## config.mk

```make
export PLATFORM = asap7
export DESIGN_NAME = spi_host
export DESIGN_NICKNAME = d
export VERILOG_FILES = /design/src/rtl/spi_pkg.sv /design/src/rtl/spi_host.sv
export SDC_FILE = /design/constraint.sdc
export NUM_CORES = 1
export LEC_CHECK = 0
export BUFFER_PORTS_ARGS = -buffer_cell BUFx4_ASAP7_75t_R
export CAP_MARGIN = 20
export CORE_ASPECT_RATIO = 2
export CORE_MARGIN = 1.5
export CORE_UTILIZATION = 27
export CORNER = BC
export DETAILED_ROUTE_END_ITERATION = 16
export GPL_ROUTABILITY_DRIVEN = 0
export PLACE_DENSITY = 0.57
export SLEW_MARGIN = 20
export SYNTH_ARGS = -nofsm -noshare
export SYNTH_HDL_FRONTEND = slang
export SYNTH_SLANG_ARGS = --single-unit
```

## constraint.sdc

```tcl
# times in ps, capacitances in fF
create_clock -name sclk -period 180 [get_ports sclk]
set_input_delay 18 -clock sclk [delete_from_list [all_inputs] [get_ports sclk]]
set_output_delay 18 -clock sclk [all_outputs]
set_load 0.5 [all_outputs]
```

## src/rtl/spi_pkg.sv

```systemverilog
// Shared SPI command-bus definitions: command codes, request op encoding, host state encoding.
// Used by both the host and the on-chip responder so both ends agree on framing.
// No logic; constants and types only.
package spi_pkg;

    // Command bytes that open a frame on mosi
    localparam logic [7:0] CMD_READ   = 8'h03;
    localparam logic [7:0] CMD_WRITE  = 8'h02;
    localparam logic [7:0] CMD_STREAM = 8'h80;

    // Request op encoding on s_req_op
    localparam logic [1:0] OP_READ   = 2'd0;
    localparam logic [1:0] OP_WRITE  = 2'd1;
    localparam logic [1:0] OP_STREAM = 2'd2;
    localparam logic [1:0] OP_RSVD   = 2'd3;

    // Address bit that selects the result register instead of a byte slot (reads only)
    localparam int ADDR_RESULT_BIT = 4;

    // Host frame sequencer states
    typedef enum logic [2:0] {
        ST_IDLE    = 3'd0,
        ST_CMD     = 3'd1,
        ST_ADDR    = 3'd2,
        ST_DATA    = 3'd3,
        ST_RD_WAIT = 3'd4
    } state_t;

endpackage

```

## src/rtl/spi_host.sv

```systemverilog
// Byte-parallel SPI host: turns READ/WRITE/STREAM requests into framed bytes on mosi, returns read data.
// Latency: READ response 4 edges after accept; WRITE frees at +4, STREAM at +3, rejected op pulses error at +1.
// Backpressure: s_req_ready low for the whole frame; one request in flight. Optional STREAM op: SPI_HOST_STREAM_EN.
module spi_host
    import spi_pkg::*;
#(
    parameter logic [7:0] IDLE_BYTE = 8'h00
) (
    input  logic       sclk,
    input  logic       rst_n,
    input  logic       s_req_valid,
    output logic       s_req_ready,
    input  logic [1:0] s_req_op,
    input  logic [4:0] s_req_addr,
    input  logic [7:0] s_req_data,
    output logic       m_rsp_valid,
    output logic [7:0] m_rsp_data,
    output logic       m_rsp_err,
    output logic       cs,
    output logic [7:0] mosi,
    input  logic [7:0] miso,
    output logic       busy
);

    state_t     state;
    state_t     state_nxt;

    // Request fields held for the duration of the frame
    logic [1:0] op_q;
    logic [4:0] addr_q;
    logic [7:0] data_q;

    // Next values of the registered outputs
    logic       rsp_valid_nxt;
    logic       rsp_err_nxt;
    logic [7:0] rsp_data_nxt;
    logic       cs_nxt;
    logic [7:0] mosi_nxt;

    logic       accept;
    logic [4:0] addr_byte;

    assign accept = s_req_valid && s_req_ready;

    // The result-register select only has meaning for reads; writes always target a byte slot
    assign addr_byte = {addr_q[ADDR_RESULT_BIT] & (op_q == OP_READ), addr_q[3:0]};

    // State register
    always_ff @(posedge sclk) begin
        if (!rst_n) begin
            state <= ST_IDLE;
        end else begin
            state <= state_nxt;
        end
    end

    // Capture request fields on accept; they are ignored for the rest of the frame
    always_ff @(posedge sclk) begin
        if (!rst_n) begin
            op_q   <= OP_READ;
            addr_q <= '0;
            data_q <= '0;
        end else if (accept) begin
            op_q   <= s_req_op;
            addr_q <= s_req_addr;
            data_q <= s_req_data;
        end
    end

    // Next-state and next-output decode; every frame ends with cs low and IDLE_BYTE on the bus
    always_comb begin
        state_nxt     = state;
        rsp_valid_nxt = 1'b0;
        rsp_err_nxt   = 1'b0;
        rsp_data_nxt  = m_rsp_data;
        cs_nxt        = 1'b0;
        mosi_nxt      = IDLE_BYTE;

        case (state)
            ST_IDLE: begin
                if (accept) begin
                    case (s_req_op)
                        OP_READ: begin
                            mosi_nxt  = CMD_READ;
                            cs_nxt    = 1'b1;
                            state_nxt = ST_CMD;
                        end
                        OP_WRITE: begin
                            mosi_nxt  = CMD_WRITE;
                            cs_nxt    = 1'b1;
                            state_nxt = ST_CMD;
                        end
`ifdef SPI_HOST_STREAM_EN
                        OP_STREAM: begin
                            mosi_nxt  = CMD_STREAM;
                            cs_nxt    = 1'b1;
                            state_nxt = ST_CMD;
                        end
`endif
                        default: begin
                            // Rejected op: no bus activity, single error pulse
                            rsp_valid_nxt = 1'b1;
                            rsp_err_nxt   = 1'b1;
                        end
                    endcase
                end
            end
            ST_CMD: begin
                case (op_q)
                    OP_READ, OP_WRITE: begin
                        mosi_nxt  = {3'b000, addr_byte};
                        cs_nxt    = 1'b1;
                        state_nxt = ST_ADDR;
                    end
`ifdef SPI_HOST_STREAM_EN
                    OP_STREAM: begin
                        mosi_nxt  = data_q;
                        cs_nxt    = 1'b1;
                        state_nxt = ST_DATA;
                    end
`endif
                    default: begin
                        state_nxt = ST_IDLE;
                    end
                endcase
            end
            ST_ADDR: begin
                cs_nxt = 1'b1;
                if (op_q == OP_READ) begin
                    // Turnaround byte while the responder loads miso
                    mosi_nxt  = IDLE_BYTE;
                    state_nxt = ST_RD_WAIT;
                end else begin
                    mosi_nxt  = data_q;
                    state_nxt = ST_DATA;
                end
            end
            ST_DATA: begin
                state_nxt = ST_IDLE;
            end
            ST_RD_WAIT: begin
                rsp_data_nxt  = miso;
                rsp_valid_nxt = 1'b1;
                state_nxt     = ST_IDLE;
            end
            default: begin
                state_nxt = ST_IDLE;
            end
        endcase
    end

    // Registered outputs; ready/busy derive from the state being entered so they line up with it
    always_ff @(posedge sclk) begin
        if (!rst_n) begin
            s_req_ready <= 1'b1;
            busy        <= 1'b0;
            m_rsp_valid <= 1'b0;
            m_rsp_err   <= 1'b0;
            m_rsp_data  <= 8'h00;
            cs          <= 1'b0;
            mosi        <= IDLE_BYTE;
        end else begin
            s_req_ready <= (state_nxt == ST_IDLE);
            busy        <= (state_nxt != ST_IDLE);
            m_rsp_valid <= rsp_valid_nxt;
            m_rsp_err   <= rsp_err_nxt;
            m_rsp_data  <= rsp_data_nxt;
            cs          <= cs_nxt;
            mosi        <= mosi_nxt;
        end
    end

endmodule

```

## asap7_excerpts/config.mk

```make
# Excerpt of asap7/config.mk
# A value set with ?= is a default, which the design's own settings replace.
export DONT_USE_CELLS          = *x1p*_ASAP7* *xp*_ASAP7*
export DONT_USE_CELLS          += SDF* ICG*
export PLACE_DENSITY ?= 0.60
export MIN_ROUTING_LAYER       ?= M2
export MIN_CLK_ROUTING_LAYER   ?= M4
export MAX_ROUTING_LAYER       ?= M7
```

## asap7_excerpts/tech.lef

```lef
# Excerpt of asap7/lef/asap7_tech_1x_201209.lef
LAYER M1
  TYPE ROUTING ;
  DIRECTION VERTICAL ;
  PITCH 0.036 ;
  WIDTH 0.018 ;
END M1
LAYER M2
  TYPE ROUTING ;
  DIRECTION HORIZONTAL ;
  WIDTH 0.018 ;
  PITCH 0.045 0.036 ;
END M2
LAYER M3
  TYPE ROUTING ;
  DIRECTION VERTICAL ;
  PITCH 0.036 ;
  WIDTH 0.018 ;
END M3
LAYER M4
  TYPE ROUTING ;
  DIRECTION HORIZONTAL ;
  PITCH 0.048 ;
  WIDTH 0.024 ;
END M4
LAYER M5
  TYPE ROUTING ;
  DIRECTION VERTICAL ;
  PITCH 0.048 ;
  WIDTH 0.024 ;
END M5
LAYER M6
  TYPE ROUTING ;
  DIRECTION HORIZONTAL ;
  PITCH 0.064 ;
  WIDTH 0.032 ;
END M6
LAYER M7
  TYPE ROUTING ;
  DIRECTION VERTICAL ;
  PITCH 0.064 ;
  WIDTH 0.032 ;
  TYPE ROUTING ;
  DIRECTION VERTICAL ;
END M7
# Excerpt of asap7/lef/asap7sc7p5t_28_R_1x_220121a.lef
SITE asap7sc7p5t
  CLASS CORE ;
  SIZE 0.054 BY 0.270 ;
END asap7sc7p5t
```

## asap7_excerpts/setRC.tcl

```tcl
# Excerpt of asap7/setRC.tcl
# kohm/um and fF/um, for estimates until the routed wires are extracted.
set_layer_rc -layer M2 -resistance 4.62311E-02 -capacitance 1.84542E-01
set_layer_rc -layer M3 -resistance 3.63251E-02 -capacitance 1.53955E-01
set_layer_rc -layer M4 -resistance 2.03083E-02 -capacitance 1.89434E-01
set_layer_rc -layer M5 -resistance 1.93005E-02 -capacitance 1.71593E-01
set_layer_rc -layer M6 -resistance 1.18619E-02 -capacitance 1.76146E-01
set_layer_rc -layer M7 -resistance 1.25311E-02 -capacitance 1.47030E-01
set_wire_rc -signal -resistance 3.23151E-02 -capacitance 1.73323E-01
set_wire_rc -clock -resistance 5.13971E-02 -capacitance 1.44549E-01
```

## asap7_excerpts/cells.lib

```liberty
/* Excerpt of the cell library that the flow read, with its values unchanged. It holds, for a
   selection of cell families, the type with the most total area after synthesis of the first run.
   It also covers part of the worst setup path after synthesis of the first run. Some of that path's
   arcs have their delay table, with only the index points near the path's slews and loads. Of an
   arc's conditions, only those that set its delay on the path are kept. Units and nominal
   conditions, the same in each file, are given once. Other cells, attributes and tables are
   omitted. */
/* asap7/lib/NLDM/asap7sc7p5t_AO_RVT_FF_nldm_211120.lib.gz */
library (asap7sc7p5t_AO_RVT_FF_nldm_211120) {
  delay_model : table_lookup;
  capacitive_load_unit (1,ff);
  leakage_power_unit : "1pW";
  time_unit : "1ps";
  voltage_unit : "1V";
  nom_temperature : 0;
  nom_voltage : 0.77;
  operating_conditions (PVT_0P77V_0C) {
    process : 1;
    temperature : 0;
    voltage : 0.77;
  }
  cell (AO21x1_ASAP7_75t_R) {
    area : 0.08748;
    leakage_power () {
      value : 82.0151;
    }
    pin (Y) {
      direction : output;
      function : "(A1 * A2) + (B)";
    }
    pin (A1) {
      direction : input;
      capacitance : 0.620008;
    }
    pin (A2) {
      direction : input;
      capacitance : 0.634173;
    }
    pin (B) {
      direction : input;
      capacitance : 0.634463;
    }
  }
}
/* asap7/lib/NLDM/asap7sc7p5t_INVBUF_RVT_FF_nldm_220122.lib.gz */
library (asap7sc7p5t_INVBUF_RVT_FF_nldm_211120) {
  lu_table_template (delay_template_7x7_x1) {
    variable_1 : input_net_transition;
    variable_2 : total_output_net_capacitance;
  }
  cell (BUFx6f_ASAP7_75t_R) {
    area : 0.1458;
    pin (Y) {
      direction : output;
      function : "A";
      timing () {
        related_pin : "A";
        timing_sense : positive_unate;
        timing_type : combinational;
        cell_fall (delay_template_7x7_x1) {
          index_1 ("10, 20");
          index_2 ("5.76, 11.52");
          values ( \
            "14.9841, 17.745", \
            "18.0847, 20.795" \
          );
        }
      }
    }
    pin (A) {
      direction : input;
      capacitance : 1.33316;
    }
  }
  cell (INVx1_ASAP7_75t_R) {
    area : 0.04374;
    leakage_power () {
      value : 32.6162;
    }
    pin (Y) {
      direction : output;
      function : "!A";
    }
    pin (A) {
      direction : input;
      capacitance : 0.683716;
    }
  }
  cell (INVx2_ASAP7_75t_R) {
    area : 0.05832;
    pin (Y) {
      direction : output;
      function : "!A";
      timing () {
        related_pin : "A";
        timing_sense : negative_unate;
        timing_type : combinational;
        cell_fall (delay_template_7x7_x1) {
          index_1 ("20, 40, 80");
          index_2 ("1.44, 2.88");
          values ( \
            "7.02784, 9.84565", \
            "8.81972, 12.6278", \
            "10.8972, 15.9492" \
          );
        }
      }
    }
    pin (A) {
      direction : input;
      capacitance : 1.32045;
    }
  }
}
/* asap7/lib/NLDM/asap7sc7p5t_OA_RVT_FF_nldm_211120.lib.gz */
library (asap7sc7p5t_OA_RVT_FF_nldm_211120) {
  lu_table_template (delay_template_7x7_x1) {
    variable_1 : input_net_transition;
    variable_2 : total_output_net_capacitance;
  }
  cell (OA211x2_ASAP7_75t_R) {
    area : 0.11664;
    leakage_power () {
      value : 109.87;
    }
    pin (Y) {
      direction : output;
      function : "(A1 * B * C) + (A2 * B * C)";
      timing () {
        related_pin : "B";
        timing_sense : positive_unate;
        timing_type : combinational;
        when : "(A1 * !A2 * C)";
        cell_rise (delay_template_7x7_x1) {
          index_1 ("10, 20");
          index_2 ("1.44, 2.88");
          values ( \
            "21.0047, 23.8775", \
            "23.1398, 26.0131" \
          );
        }
      }
    }
    pin (A1) {
      direction : input;
      capacitance : 0.541166;
    }
    pin (A2) {
      direction : input;
      capacitance : 0.570419;
    }
    pin (B) {
      direction : input;
      capacitance : 0.437017;
    }
    pin (C) {
      direction : input;
      capacitance : 0.447261;
    }
  }
}
/* asap7/lib/NLDM/asap7sc7p5t_SIMPLE_RVT_FF_nldm_211120.lib.gz */
library (asap7sc7p5t_SIMPLE_RVT_FF_nldm_250407) {
  lu_table_template (delay_template_7x7) {
    variable_1 : input_net_transition;
    variable_2 : total_output_net_capacitance;
  }
  cell (NAND2x1_ASAP7_75t_R) {
    area : 0.08748;
    cell_leakage_power : 73.0228;
    leakage_power () {
      value : 73.0228;
    }
    pin (Y) {
      direction : output;
      function : "(!A) + (!B)";
      timing () {
        related_pin : "B";
        timing_sense : negative_unate;
        timing_type : combinational;
        cell_rise (delay_template_7x7) {
          index_1 ("5, 10");
          index_2 ("0.72, 1.44, 2.88");
          values ( \
            "6.22961, 8.31209, 12.2772", \
            "7.80387, 9.91639, 13.8902" \
          );
        }
      }
    }
    pin (A) {
      direction : input;
      capacitance : 1.07898;
    }
    pin (B) {
      direction : input;
      capacitance : 1.08055;
    }
  }
  cell (OR3x1_ASAP7_75t_R) {
    area : 0.08748;
    pin (Y) {
      direction : output;
      function : "(A) + (B) + (C)";
      timing () {
        related_pin : "C";
        timing_sense : positive_unate;
        timing_type : combinational;
        cell_fall (delay_template_7x7) {
          index_1 ("10, 20, 40");
          index_2 ("0.72, 1.44");
          values ( \
            "20.6325, 23.1986", \
            "22.3352, 24.8895", \
            "24.8863, 27.5249" \
          );
        }
      }
    }
    pin (A) {
      direction : input;
      capacitance : 0.653695;
    }
    pin (B) {
      direction : input;
      capacitance : 0.613187;
    }
    pin (C) {
      direction : input;
      capacitance : 0.646268;
    }
  }
}
/* asap7/lib/NLDM/asap7sc7p5t_SEQ_RVT_FF_nldm_220123.lib */
library (asap7sc7p5t_SEQ_RVT_FF_nldm_220123) {
  cell (DFFHQNx1_ASAP7_75t_R) {
    area : 0.2916;
    leakage_power () {
      value : 150.698;
    }
    pin (QN) {
      direction : output;
      function : "IQN";
    }
    pin (CLK) {
      direction : input;
      capacitance : 0.52201;
    }
    pin (D) {
      direction : input;
      capacitance : 0.62135;
    }
    ff (IQN,IQNN) {
      clocked_on : "CLK";
      next_state : "!D";
    }
  }
}
```

# ---- Use of the excerpt's cells after synthesis of the first run
# lib_cell count area_um2
set synth_cell_usage {}
lappend synth_cell_usage {DFFHQNx1 39 11.372}
lappend synth_cell_usage {OA211x2 24 2.799}
lappend synth_cell_usage {NAND2x1 23 2.012}
lappend synth_cell_usage {INVx1 28 1.225}
lappend synth_cell_usage {AO21x1 5 0.437}
lappend synth_cell_usage {BUFx6f 2 0.292}
lappend synth_cell_usage {OR3x1 1 0.087}
lappend synth_cell_usage {INVx2 1 0.058}
lappend synth_cell_usage {{other types (18)} 33 3.630}
lappend synth_cell_usage {{all cells} 156 21.914}

# ---- Slew, load and delay along the worst setup path after synthesis of the first run
# No wires, ideal clock.
dict set report synth_launch {
  path_type {register to register}
  launch_clk_at_ps 0.0
}
# lib_cell arc edges in_slew_ps output_load_fF arc_delay_ps t_out_ps
set synth_path_arcs {}
lappend synth_path_arcs {DFFHQNx1 {CLK -> QN} {rise -> rise} 0.0 4.98 47.6 47.6}
lappend synth_path_arcs {INVx2 {A -> Y} {rise -> fall} 37.6 1.30 8.2 55.9}
lappend synth_path_arcs {OR3x1 {C -> Y} {fall -> fall} 10.5 1.33 22.9 78.8}
lappend synth_path_arcs {BUFx6f {A -> Y} {fall -> fall} 12.1 9.08 17.2 96.0}
lappend synth_path_arcs {BUFx12f {A -> Y} {fall -> fall} 11.2 6.72 14.5 110.5}
lappend synth_path_arcs {NAND2x1 {B -> Y} {fall -> rise} 7.0 0.44 6.0 116.5}
lappend synth_path_arcs {OA211x2 {B -> Y} {rise -> rise} 11.0 0.62 19.6 136.1}
dict set report synth_path_end {
  arrival_ps 136.1
  t_required_ps 164.8
  path_slack_ps 28.7
}

==> results of run 1 <==
==> synthesized netlist by cell type <==
cell type  count  area share (%)
AND2x2         4             1.6
AND2x4         1            0.67
AND3x1         3             1.2
AND4x1         1            0.47
AND4x2         3             1.6
AND5x1         1            0.53
AO21x1         5             2.0
AO221x1        1            0.67
AO222x2        1            0.80
BUFx12f        1             1.2
BUFx2          4             1.3
BUFx3          1            0.40
BUFx6f         2             1.3
DFFHQNx1      39              52
INVx1         28             5.6
INVx2          1            0.27
INVx3          1            0.33
NAND2x1       23             9.2
NAND2x2        1            0.67
NOR2x1         3             1.2
OA211x2       24              13
OA21x2         2            0.93
OAI21x1        1            0.53
OAI22x1        3             2.0
OR3x1          1            0.40
OR3x2          1            0.47
==> sequential cells by signal (all words and copies together) (netlist names) <==
signal,cells
data_q,8
addr_q,5
m_rsp_err,1
busy,1
op_q,2
mosi,8
s_req_ready,1
m_rsp_valid,1
m_rsp_data,8
state,3
cs,1
==> logic make-up after synthesis <==
kind of cell / Yosys count / synth area share (%)
buffers and inverters: 38 / 10.4
and+or+nand+nor: 42 / 18.0
DFF: 39 / 51.9
AOI/OAI and AO/OA: 37 / 19.7
==> power by group through the flow <==
stage / Sequential [uW] / Clock, uW / Combinational [uW]
CTS: 361 / 236 / 105
finish: 361 / 231 / 105
global route: 362 / 245 / 110
floorplan: 372 / 0 / 63.9
global placement: 373 / 0 / 94.7
detailed placement: 373 / 0 / 95.1
==> metrics by stage <==
stage | power (uW) | instances
after floorplan | 436 | 156
after global placement | 468 | 287
after global routing | 717 | 318
after CTS | 702 | 316
final | 697 | 318
after detailed placement | 468 | 287
==> cell type report <==
type | instances | area [sq um]
inverters | 30 | 1.36
repair buffers | 70 | 6.46
fillers | 370 | 47.4
multi-input cells | 79 | 8.25
well taps | 92 | 2.68
flip-flops and latches | 39 | 11.4
clock inverters | 2 | 0.175
clock buffers | 6 | 0.744
==> cells in the final DEF (no fill, tap or decap), drive strengths merged <==
master and n:
AND2 5, AND3 3, AND4 4, AND5 1, AO21 5, AO221 1
AO222 1, BUF 76, DFFHQN 39, INV 32, NAND2 24, NOR2 3
OA21 2, OA211 24, OAI21 1, OAI22 3, OR3 2
==> worst register-to-register path, stage by stage (launching register included) <==
cell	delay, ps
DFFHQNx1	52
AND2x2	21
AND5x1	36
AO222x2	24
AND2x4	14
==> timing repair <==
action | CTS | global route
setup endpoints to repair | 0 | 0
hold buffers | 21 | 2
endpoints found under the hold margin | 21 | 2
==> layer usage <==
layer  routed length (um)  up-vias  global-route usage [%]
M3                    215       75                    7.67
M6                      0        0                       0
M4                     31       30                    1.41
M1                      -      652                       -
M2                    149      792                    6.58
M7                      0        -                       0
M5                     39        0                    2.66
==> how the worst min path moves through the flow <==
stage | slack (ps) | cells past startpoint | to | from
floorplan | 29 | 1 | addr_q[0] | s_req_addr[0]
global placement | 37 | 1 | mosi[2] | addr_q[2]
detailed placement | 37 | 1 | mosi[2] | addr_q[2]
CTS | 0.04 | 2 | op_q[0] | s_req_op[0]
global route | 3 | 2 | s_req_ready | rst_n
finish | 3 | 2 | s_req_ready | rst_n
==> results.py, run 1 <==
metrics = {
    "worst_setup_path": {
        "critPathKind": "reg -> reg",
        "cpLargestDelayFamily": "simple AND/OR/NAND/NOR gates",
        "max_stage_delay_ps": 52,
        "worstPathArrival_ps": 188,
        "crit_path_end_kind": "flip-flop",
        "timing.critical_path.to": "mosi[0]",
        "r2r-end": "mosi[0]",
        "r2r_setup_slack_ps": 27,
        "setup.worst_path.start_class": "flip-flop",
        "crit_path_start": "state[2]",
        "worst-path-buf-inv": 0,
        "r2r-start": "state[2]",
        "required_ps": 215,
        "cp.depth": 4,
        "cp_slowest_cell": "DFFHQNx1",
        "path_cells": "AND2x2 -> AND5x1 -> AO222x2 -> AND2x4",
        "worstPathMaxFanout": 6,
        "r2r_cells": 4,
    },
    "timing": {
        "period_needed_ps": 153,
        "maxSlewViolCount": 0,
        "max_freq_mhz": 6530,
        "fin_crit_sh_pct": 85.1,
        "max_slew_margin_pct": 73.3,
        "skew_ps": 2.95,
        "finalSetupViolCount": 0,
        "tightest_slew_ps": 85.3,
        "rsz0062_at_grt": "false",
        "tns_ps": 0,
        "hold_viol": 0,
        "setup_slack_ps": 26.9,
        "holdWs_ps": 3.24,
    },
    "die": {
        "start_util_pct": 27.9,
        "core_sq_um": 78.5,
        "num_rows": 46,
        "die_y_um": 15.7,
        "dieArea_sq_um": 147,
        "fp.dieW_um": 9.37,
        "pin_count": 47,
    },
    "routing": {
        "vias_per_cell": 4.87,
        "first_pass_iters": 2,
        "wire_per_inst_um": 1.37,
        "drc": 0,
        "vias": 1549,
        "drt_iter0_drc": 31,
        "ant_nets": 0,
        "routed_wl_um": 435,
    },
    "logic_synthesis": {
        "syn_avg_cell_area_sq_um": 0.140,
        "ys_seq_area_share_pct": 51.9,
        "syn_area_sq_um": 21.9,
        "ys_ff_latch": 39,
        "synth_warnings": 1,
        "synthCells": 156,
        "synth_cell_type_count": 26,
        "synth.net_count": 182,
    },
    "final_layout": {
        "drive_above_1_share_pct": 51.8,
        "final_util_pct": 39.6,
        "n_antenna_cell": 0,
        "area_growth_pct": 41.6,
        "finalNetCount": 251,
        "design_area_sq_um": 31.0,
    },
    "pwr": {
        "power_density_mw_per_mm2": 22500,
        "p_leak_uw": 0.0186,
        "p_int_uw": 525,
        "pwr-share-comb_pct": 15.1,
        "seqPwrFrac_pct": 51.8,
        "ir_worst_vdd_mv": 4.05,
        "switching_power_uw": 172,
        "p_sw_share_pct": 24.7,
        "clkPwrFrac_pct": 33.2,
    },
    "cts": {
        "cts_tree": "built",
        "htree_levels": 2,
        "cts.clk_slew.worst_paths_ps": 18,
        "cts_root_buf": "BUFx4",
        "clock_latency_ps": 43,
        "cts_resized": 0,
        "clockBufferDepth": 2,
        "cts_made_buffers": 5,
        "clock-sinks": 39,
        "cts_setup_buffers": 0,
    },
    "placed_design": {
        "dp_hpwl_um": 325,
        "placed_area_sq_um": 28.4,
        "pre_cts_ws_ps": 25.4,
        "io_buffers": 46,
    },
    "global_route": {
        "grt_max_degree": 35,
        "grt_use_total_pct": 3.74,
        "grt-ovfl-total": 0,
        "grt_pass1_vias": 1548,
        "grt_pass1_wl_um": 689,
    },
    "hold_path": {
        "min_path_type": "in -> reg",
    },
    "job": {
        "max-cap-violations": 0,
    },
    "status": {
        "status": "complete, no violations",
    },
}
No activity file was read; power rests on OpenSTA's default activity.
==> run 2: changes to the inputs <==
--- a/config.mk
+++ b/config.mk
@@ -5,6 +5,7 @@
 export SDC_FILE = /design/constraint.sdc
 export NUM_CORES = 1
 export LEC_CHECK = 0
+export ABC_AREA = 1
 export BUFFER_PORTS_ARGS = -buffer_cell BUFx4_ASAP7_75t_R
 export CAP_MARGIN = 20
 export CORE_ASPECT_RATIO = 2
@@ -12,8 +13,8 @@
 export CORE_UTILIZATION = 27
 export CORNER = BC
 export DETAILED_ROUTE_END_ITERATION = 16
-export GPL_ROUTABILITY_DRIVEN = 0
 export PLACE_DENSITY = 0.57
+export REMOVE_ABC_BUFFERS = 1
 export SLEW_MARGIN = 20
 export SYNTH_ARGS = -nofsm -noshare
 export SYNTH_HDL_FRONTEND = slang
==> results.py, run 2 <==
metrics = {
    "logic_synthesis": {
        "async_reset_ff_share_pct": 0,
        "synth_cell_type_count": 26,
        "yosys-top-cells-count": "39 x DFFHQNx1, 31 x AOI21x1, 29 x INVx1",
        "synthDominantCellAreaShare_pct": 45.7,
        "yosysTopAreaCell": "DFFHQNx1",
        "synth_comb_area_leader": "compound AO/OA/AOI/OAI gates",
        "syn_avg_cell_area_sq_um": 0.141,
        "synth_warnings": 1,
        "synthXorXnorAreaFrac_pct": 0,
        "ys_ff_latch": 39,
        "ys_seq_area_share_pct": 45.7,
        "yosys.area_share.simple_pct": 16.0,
        "synthCells": 176,
        "synth_compound_area_share_pct": 27.3,
        "syn_area_sq_um": 24.9,
        "synthAdderAreaFrac_pct": 0,
        "ys_top_cells_by_area": "DFFHQNx1 46%, AOI21x1 15%, OA21x2 7.0%, INVx1 5.1%, OAI21x1 3.8%",
        "synth-main-ff-cell": "DFFHQNx1",
        "synth_most_common_cell": "DFFHQNx1",
    },
    "pwr": {
        "ir_worst_vdd_mv": 3.57,
        "pwr-share-comb_pct": 17.7,
        "clkPwrFrac_pct": 31.9,
        "power_density_mw_per_mm2": 21100,
        "p_leak_uw": 0.0192,
        "p_sw_share_pct": 25.9,
        "switching_power_uw": 187,
        "p_total_uw": 723,
        "seqPwrFrac_pct": 50.4,
        "p_int_uw": 536,
    },
    "die": {
        "dieArea_sq_um": 162,
        "start_util_pct": 27.9,
        "die_y_um": 16.6,
        "core_sq_um": 89.3,
        "fp.dieW_um": 9.79,
        "pin_count": 47,
        "num_rows": 49,
    },
    "cts": {
        "holdBufCountCts": 23,
        "cts_setup_buffers": 0,
        "cts.clk_slew.worst_paths_ps": 18,
        "cts_resized": 0,
        "cts_made_buffers": 5,
        "clock_latency_ps": 42,
        "clock-sinks": 39,
        "clockBufferDepth": 2,
        "htree_levels": 2,
        "cts_root_buf": "BUFx4",
        "cts_tree": "built",
    },
    "global_route": {
        "grt_pass1_vias": 1656,
        "grt-ovfl-total": 0,
        "grt_pass1_wl_um": 779,
        "grt_max_degree": 18,
        "grt_use_total_pct": 3.83,
    },
    "status": {
        "status": "complete, no violations",
    },
    "timing": {
        "tns_ps": 0,
        "tightest_slew_ps": 77.7,
        "skew_ps": 2.40,
        "maxSlewViolCount": 0,
        "max_slew_margin_pct": 75.7,
        "rsz0062_at_grt": "false",
        "finalSetupViolCount": 0,
        "max_freq_mhz": 6250,
        "fin_crit_sh_pct": 89.0,
        "setup_slack_ps": 19.9,
        "hold_viol": 0,
        "period_needed_ps": 160,
    },
    "worst_setup_path": {
        "max_stage_delay_ps": 61,
        "crit_path_end_kind": "flip-flop",
        "cp_slowest_cell": "DFFHQNx1",
        "worst-path-buf-inv": 1,
        "setup.worst_path.start_class": "flip-flop",
        "path_cells": "INVx1 -> NAND2x2 -> OAI21x1 -> AOI21x1",
        "worstPathMaxFanout": 16,
        "critPathKind": "reg -> reg",
        "required_ps": 211,
        "cpLargestDelayFamily": "flip-flops",
        "worstPathArrival_ps": 191,
    },
    "routing": {
        "drt_iter0_drc": 35,
        "first_pass_iters": 2,
        "wire_per_inst_um": 1.35,
        "ant_nets": 0,
        "vias": 1603,
        "vias_per_cell": 4.65,
        "routed_wl_um": 467,
        "drc": 0,
    },
    "final_layout": {
        "n_antenna_cell": 0,
        "layout_common_cells": "51 x BUFx4, 39 x DFFHQNx1, 31 x AOI21x1",
        "finalNetCount": 272,
        "n_fill_cell": 474,
        "reg_top3": "data_q x8, m_rsp_data x8, mosi x8",
        "final_common_cell": "BUFx4",
        "area_growth_pct": 38.1,
        "drive_above_1_share_pct": 45.3,
        "layoutNonFillerInstCount": 345,
    },
    "placed_design": {
        "place.gp.congestion": 0.486,
        "dp_hpwl_um": 395,
        "io_buffers": 46,
        "pre_cts_ws_ps": 21.0,
        "placed_cells": 314,
    },
    "hold_path": {
        "min_path_type": "in -> reg",
    },
    "job": {
        "max-cap-violations": 0,
    },
}
[run 2: kinds of logic after synthesis]
family | after synthesis
compound gates | 60
buf+inv | 44
flops | 39
simple gates | 33
[run 2: cell type report]
class	instances	area, sq um	area share [%]
clock buffers	7	0.860	2.50
clock inverters	1	0.0729	0.212
inverters	33	1.56	4.54
multi-input cells	93	10.8	31.3
flip-flops and latches	39	11.4	33.1
well taps	98	2.86	8.32
repair buffers	74	6.87	20.0
[run 2: worst paths after layout]
kind,startpoint,to,slack (ps),depth (start not counted)
setup / recovery,state[2],m_rsp_data[7],20,4
hold / removal,s_req_addr[1],addr_q[1],5,4
hold reg to reg,m_rsp_data[6],m_rsp_data[6],36,1
setup reg to reg,state[2],m_rsp_data[7],20,4
[run 2: power by group through the flow]
stage	Clock, uW	Sequential (uW)	Combinational (uW)
2_1_floorplan	0	377	70.8
4_1_cts	235	365	130
3_5_place_dp	0	377	119
3_3_place_gp	0	376	118
5_1_grt	246	365	135
6_report	231	364	128
[run 2: worst register-to-register path, delay by kind of cell (launching register included)]
kind	cells	stage delay (ps)
flops	1	61
simple gates	1	36
compound gates	2	30
buf+inv	1	21
[run 2: per-stage QoR]
stage / utilization, % / instance area, sq um / hold WS, ps
global placement: 35.5 / 31.7 / 35.9
global route: 38.5 / 34.4 / 3.53
CTS: 38.5 / 34.4 / 3.88
floorplan: - / 23.7 / 16.8
detailed placement: 35.5 / 31.7 / 36.2
finish: 38.5 / 34.4 / 5.28
[run 2: layer usage]
| layer | vias to the layer above | global-route usage, % | wire (um) |
|---|---|---|---|
| M4 | 30 | 1.08 | 22 |
| M1 | 706 | - | - |
| M5 | 0 | 2.58 | 32 |
| M6 | 0 | 0 | 0 |
| M2 | 813 | 6.59 | 159 |
| M7 | - | 0 | 0 |
| M3 | 54 | 8.33 | 254 |
==> run 3: changes to the inputs <==
--- a/config.mk
+++ b/config.mk
@@ -9,12 +9,13 @@
 export BUFFER_PORTS_ARGS = -buffer_cell BUFx4_ASAP7_75t_R
 export CAP_MARGIN = 20
 export CORE_ASPECT_RATIO = 2
-export CORE_MARGIN = 1.5
+export CORE_MARGIN = 1
 export CORE_UTILIZATION = 27
 export CORNER = BC
 export DETAILED_ROUTE_END_ITERATION = 16
 export PLACE_DENSITY = 0.57
 export REMOVE_ABC_BUFFERS = 1
+export SKIP_CTS_REPAIR_TIMING = 1
 export SLEW_MARGIN = 20
 export SYNTH_ARGS = -nofsm -noshare
 export SYNTH_HDL_FRONTEND = slang
==> results.py, run 3 (synthesized netlist as in run 2, its figures left out) <==
metrics = {
    "status": {
        "status": "complete, no violations",
    },
    "timing": {
        "tightest_slew_ps": 78.5,
        "period_needed_ps": 159,
        "max_freq_mhz": 6270,
        "fin_crit_sh_pct": 88.6,
        "maxSlewViolCount": 0,
        "rsz0062_at_grt": "false",
        "finalSetupViolCount": 0,
        "skew_ps": 3.15,
        "hold_viol": 0,
        "tns_ps": 0,
        "max_slew_margin_pct": 75.5,
        "setup_slack_ps": 20.6,
    },
    "worst_setup_path": {
        "r2r_cells": 4,
        "setup.worst_path.start_class": "flip-flop",
        "r2r-start": "state[2]",
        "crit_path_end_kind": "flip-flop",
        "worstPathMaxFanout": 16,
        "worstPathArrival_ps": 190,
        "r2r-end": "m_rsp_data[3]",
        "r2r_setup_slack_ps": 21,
        "critPathKind": "reg -> reg",
        "required_ps": 211,
    },
    "die": {
        "start_util_pct": 27.9,
        "pin_count": 47,
        "dieArea_sq_um": 137,
        "die_y_um": 15.6,
        "num_rows": 49,
        "core_sq_um": 89.3,
        "fp.dieW_um": 8.79,
    },
    "hold_path": {
        "min_delay_worst_endpoint": "m_rsp_data[0]",
        "hold_start": "rst_n",
        "min_path_type": "in -> reg",
        "worst_hold_path.num_cells": 4,
    },
    "cts": {
        "cts_root_buf": "BUFx4",
        "cts_tree": "built",
        "clock-sinks": 39,
        "clockBufferDepth": 2,
        "htree_levels": 2,
        "clock_latency_ps": 43,
        "cts.clk_slew.worst_paths_ps": 18,
        "cts_made_buffers": 5,
    },
    "global_route": {
        "grt-ovfl-total": 0,
        "grt_use_total_pct": 4.23,
        "grt_pass1_vias": 1574,
        "grt_pass1_wl_um": 699,
        "grt_max_degree": 27,
    },
    "final_layout": {
        "layoutNonFillerInstCount": 345,
        "area_growth_pct": 39.4,
        "n_fill_cell": 463,
        "design_area_sq_um": 34.7,
        "layout_common_cells": "51 x BUFx4, 39 x DFFHQNx1, 31 x AOI21x1",
        "n_antenna_cell": 0,
        "reg_top3": "data_q x8, m_rsp_data x8, mosi x8",
        "multi_input_area_sq_um": 10.8,
        "seqCellArea_sq_um": 11.4,
        "final_common_cell": "BUFx4",
        "finalNetCount": 272,
        "drive_above_1_share_pct": 45.3,
    },
    "routing": {
        "ant_nets": 0,
        "drc": 0,
        "wire_per_inst_um": 1.22,
        "routed_wl_um": 422,
        "first_pass_iters": 4,
        "drt_iter0_drc": 17,
        "vias": 1562,
        "vias_per_cell": 4.53,
    },
    "placed_design": {
        "pre_cts_ws_ps": 20.3,
        "dp_hpwl_um": 358,
        "placed_cells": 314,
        "placed_area_sq_um": 31.7,
        "io_buffers": 46,
        "place.gp.congestion": 0.481,
    },
    "pwr": {
        "ir_worst_vdd_mv": 5.20,
        "power_density_mw_per_mm2": 22700,
        "p_leak_uw": 0.0196,
    },
    "job": {
        "max-cap-violations": 0,
    },
}
## run 3: final cells by class
cell class / instances / area share [%]
multi-input combinational: 93 / 31.0
timing repair buffer: 74 / 19.8
clock buffer: 8 / 3.62
tap: 98 / 8.24
sequential: 39 / 32.8
inverter: 33 / 4.50
## run 3: critical path: stages, from the launching register on
cell and delay (ps):
DFFHQNx1 61, INVx1 20, NAND2x2 36, OAI21x1 14
AOI21x1 11
## run 3: metal layers
| layer | vias up | routed length, um | global-route usage, % |
|---|---|---|---|
| M7 | - | 0 | 0 |
| M6 | 0 | 0 | 0 |
| M5 | 0 | 35 | 3.37 |
| M4 | 32 | 25 | 1.54 |
| M3 | 52 | 230 | 9.40 |
| M2 | 772 | 131 | 6.26 |
| M1 | 706 | - | - |
## run 3: worst max path at each step
stage,startpoint,end,slack [ps],cells after the start
6_report,state[2],m_rsp_data[3],21,4
5_1_grt,state[2],m_rsp_data[4],15,4
4_1_cts,state[2],m_rsp_data[3],22,4
3_5_place_dp,state[2],s_req_ready,20,5
3_3_place_gp,state[2],s_req_ready,23,5
2_1_floorplan,state[0],m_rsp_data[0],25,4
## run 3: metrics by stage
| stage | util (%) | total power, uW | hold slack (ps) |
|---|---|---|---|
| global route | 38.8 | 810 | 2.16 |
| finish | 38.8 | 787 | 4.66 |
| detailed placement | 35.5 | 495 | 36.2 |
| CTS | 36.9 | 785 | -8.15 |
| global placement | 35.5 | 494 | 35.9 |
| floorplan | - | 447 | 16.8 |
## run 3: report_power, final
part / internal, uW / leakage, uW / switching (uW)
clock: 185 / 0.00111 / 111
sequential: 349 / 0.00632 / 14.9
combinational: 66.7 / 0.0121 / 60.7
total: 600 / 0.0196 / 187
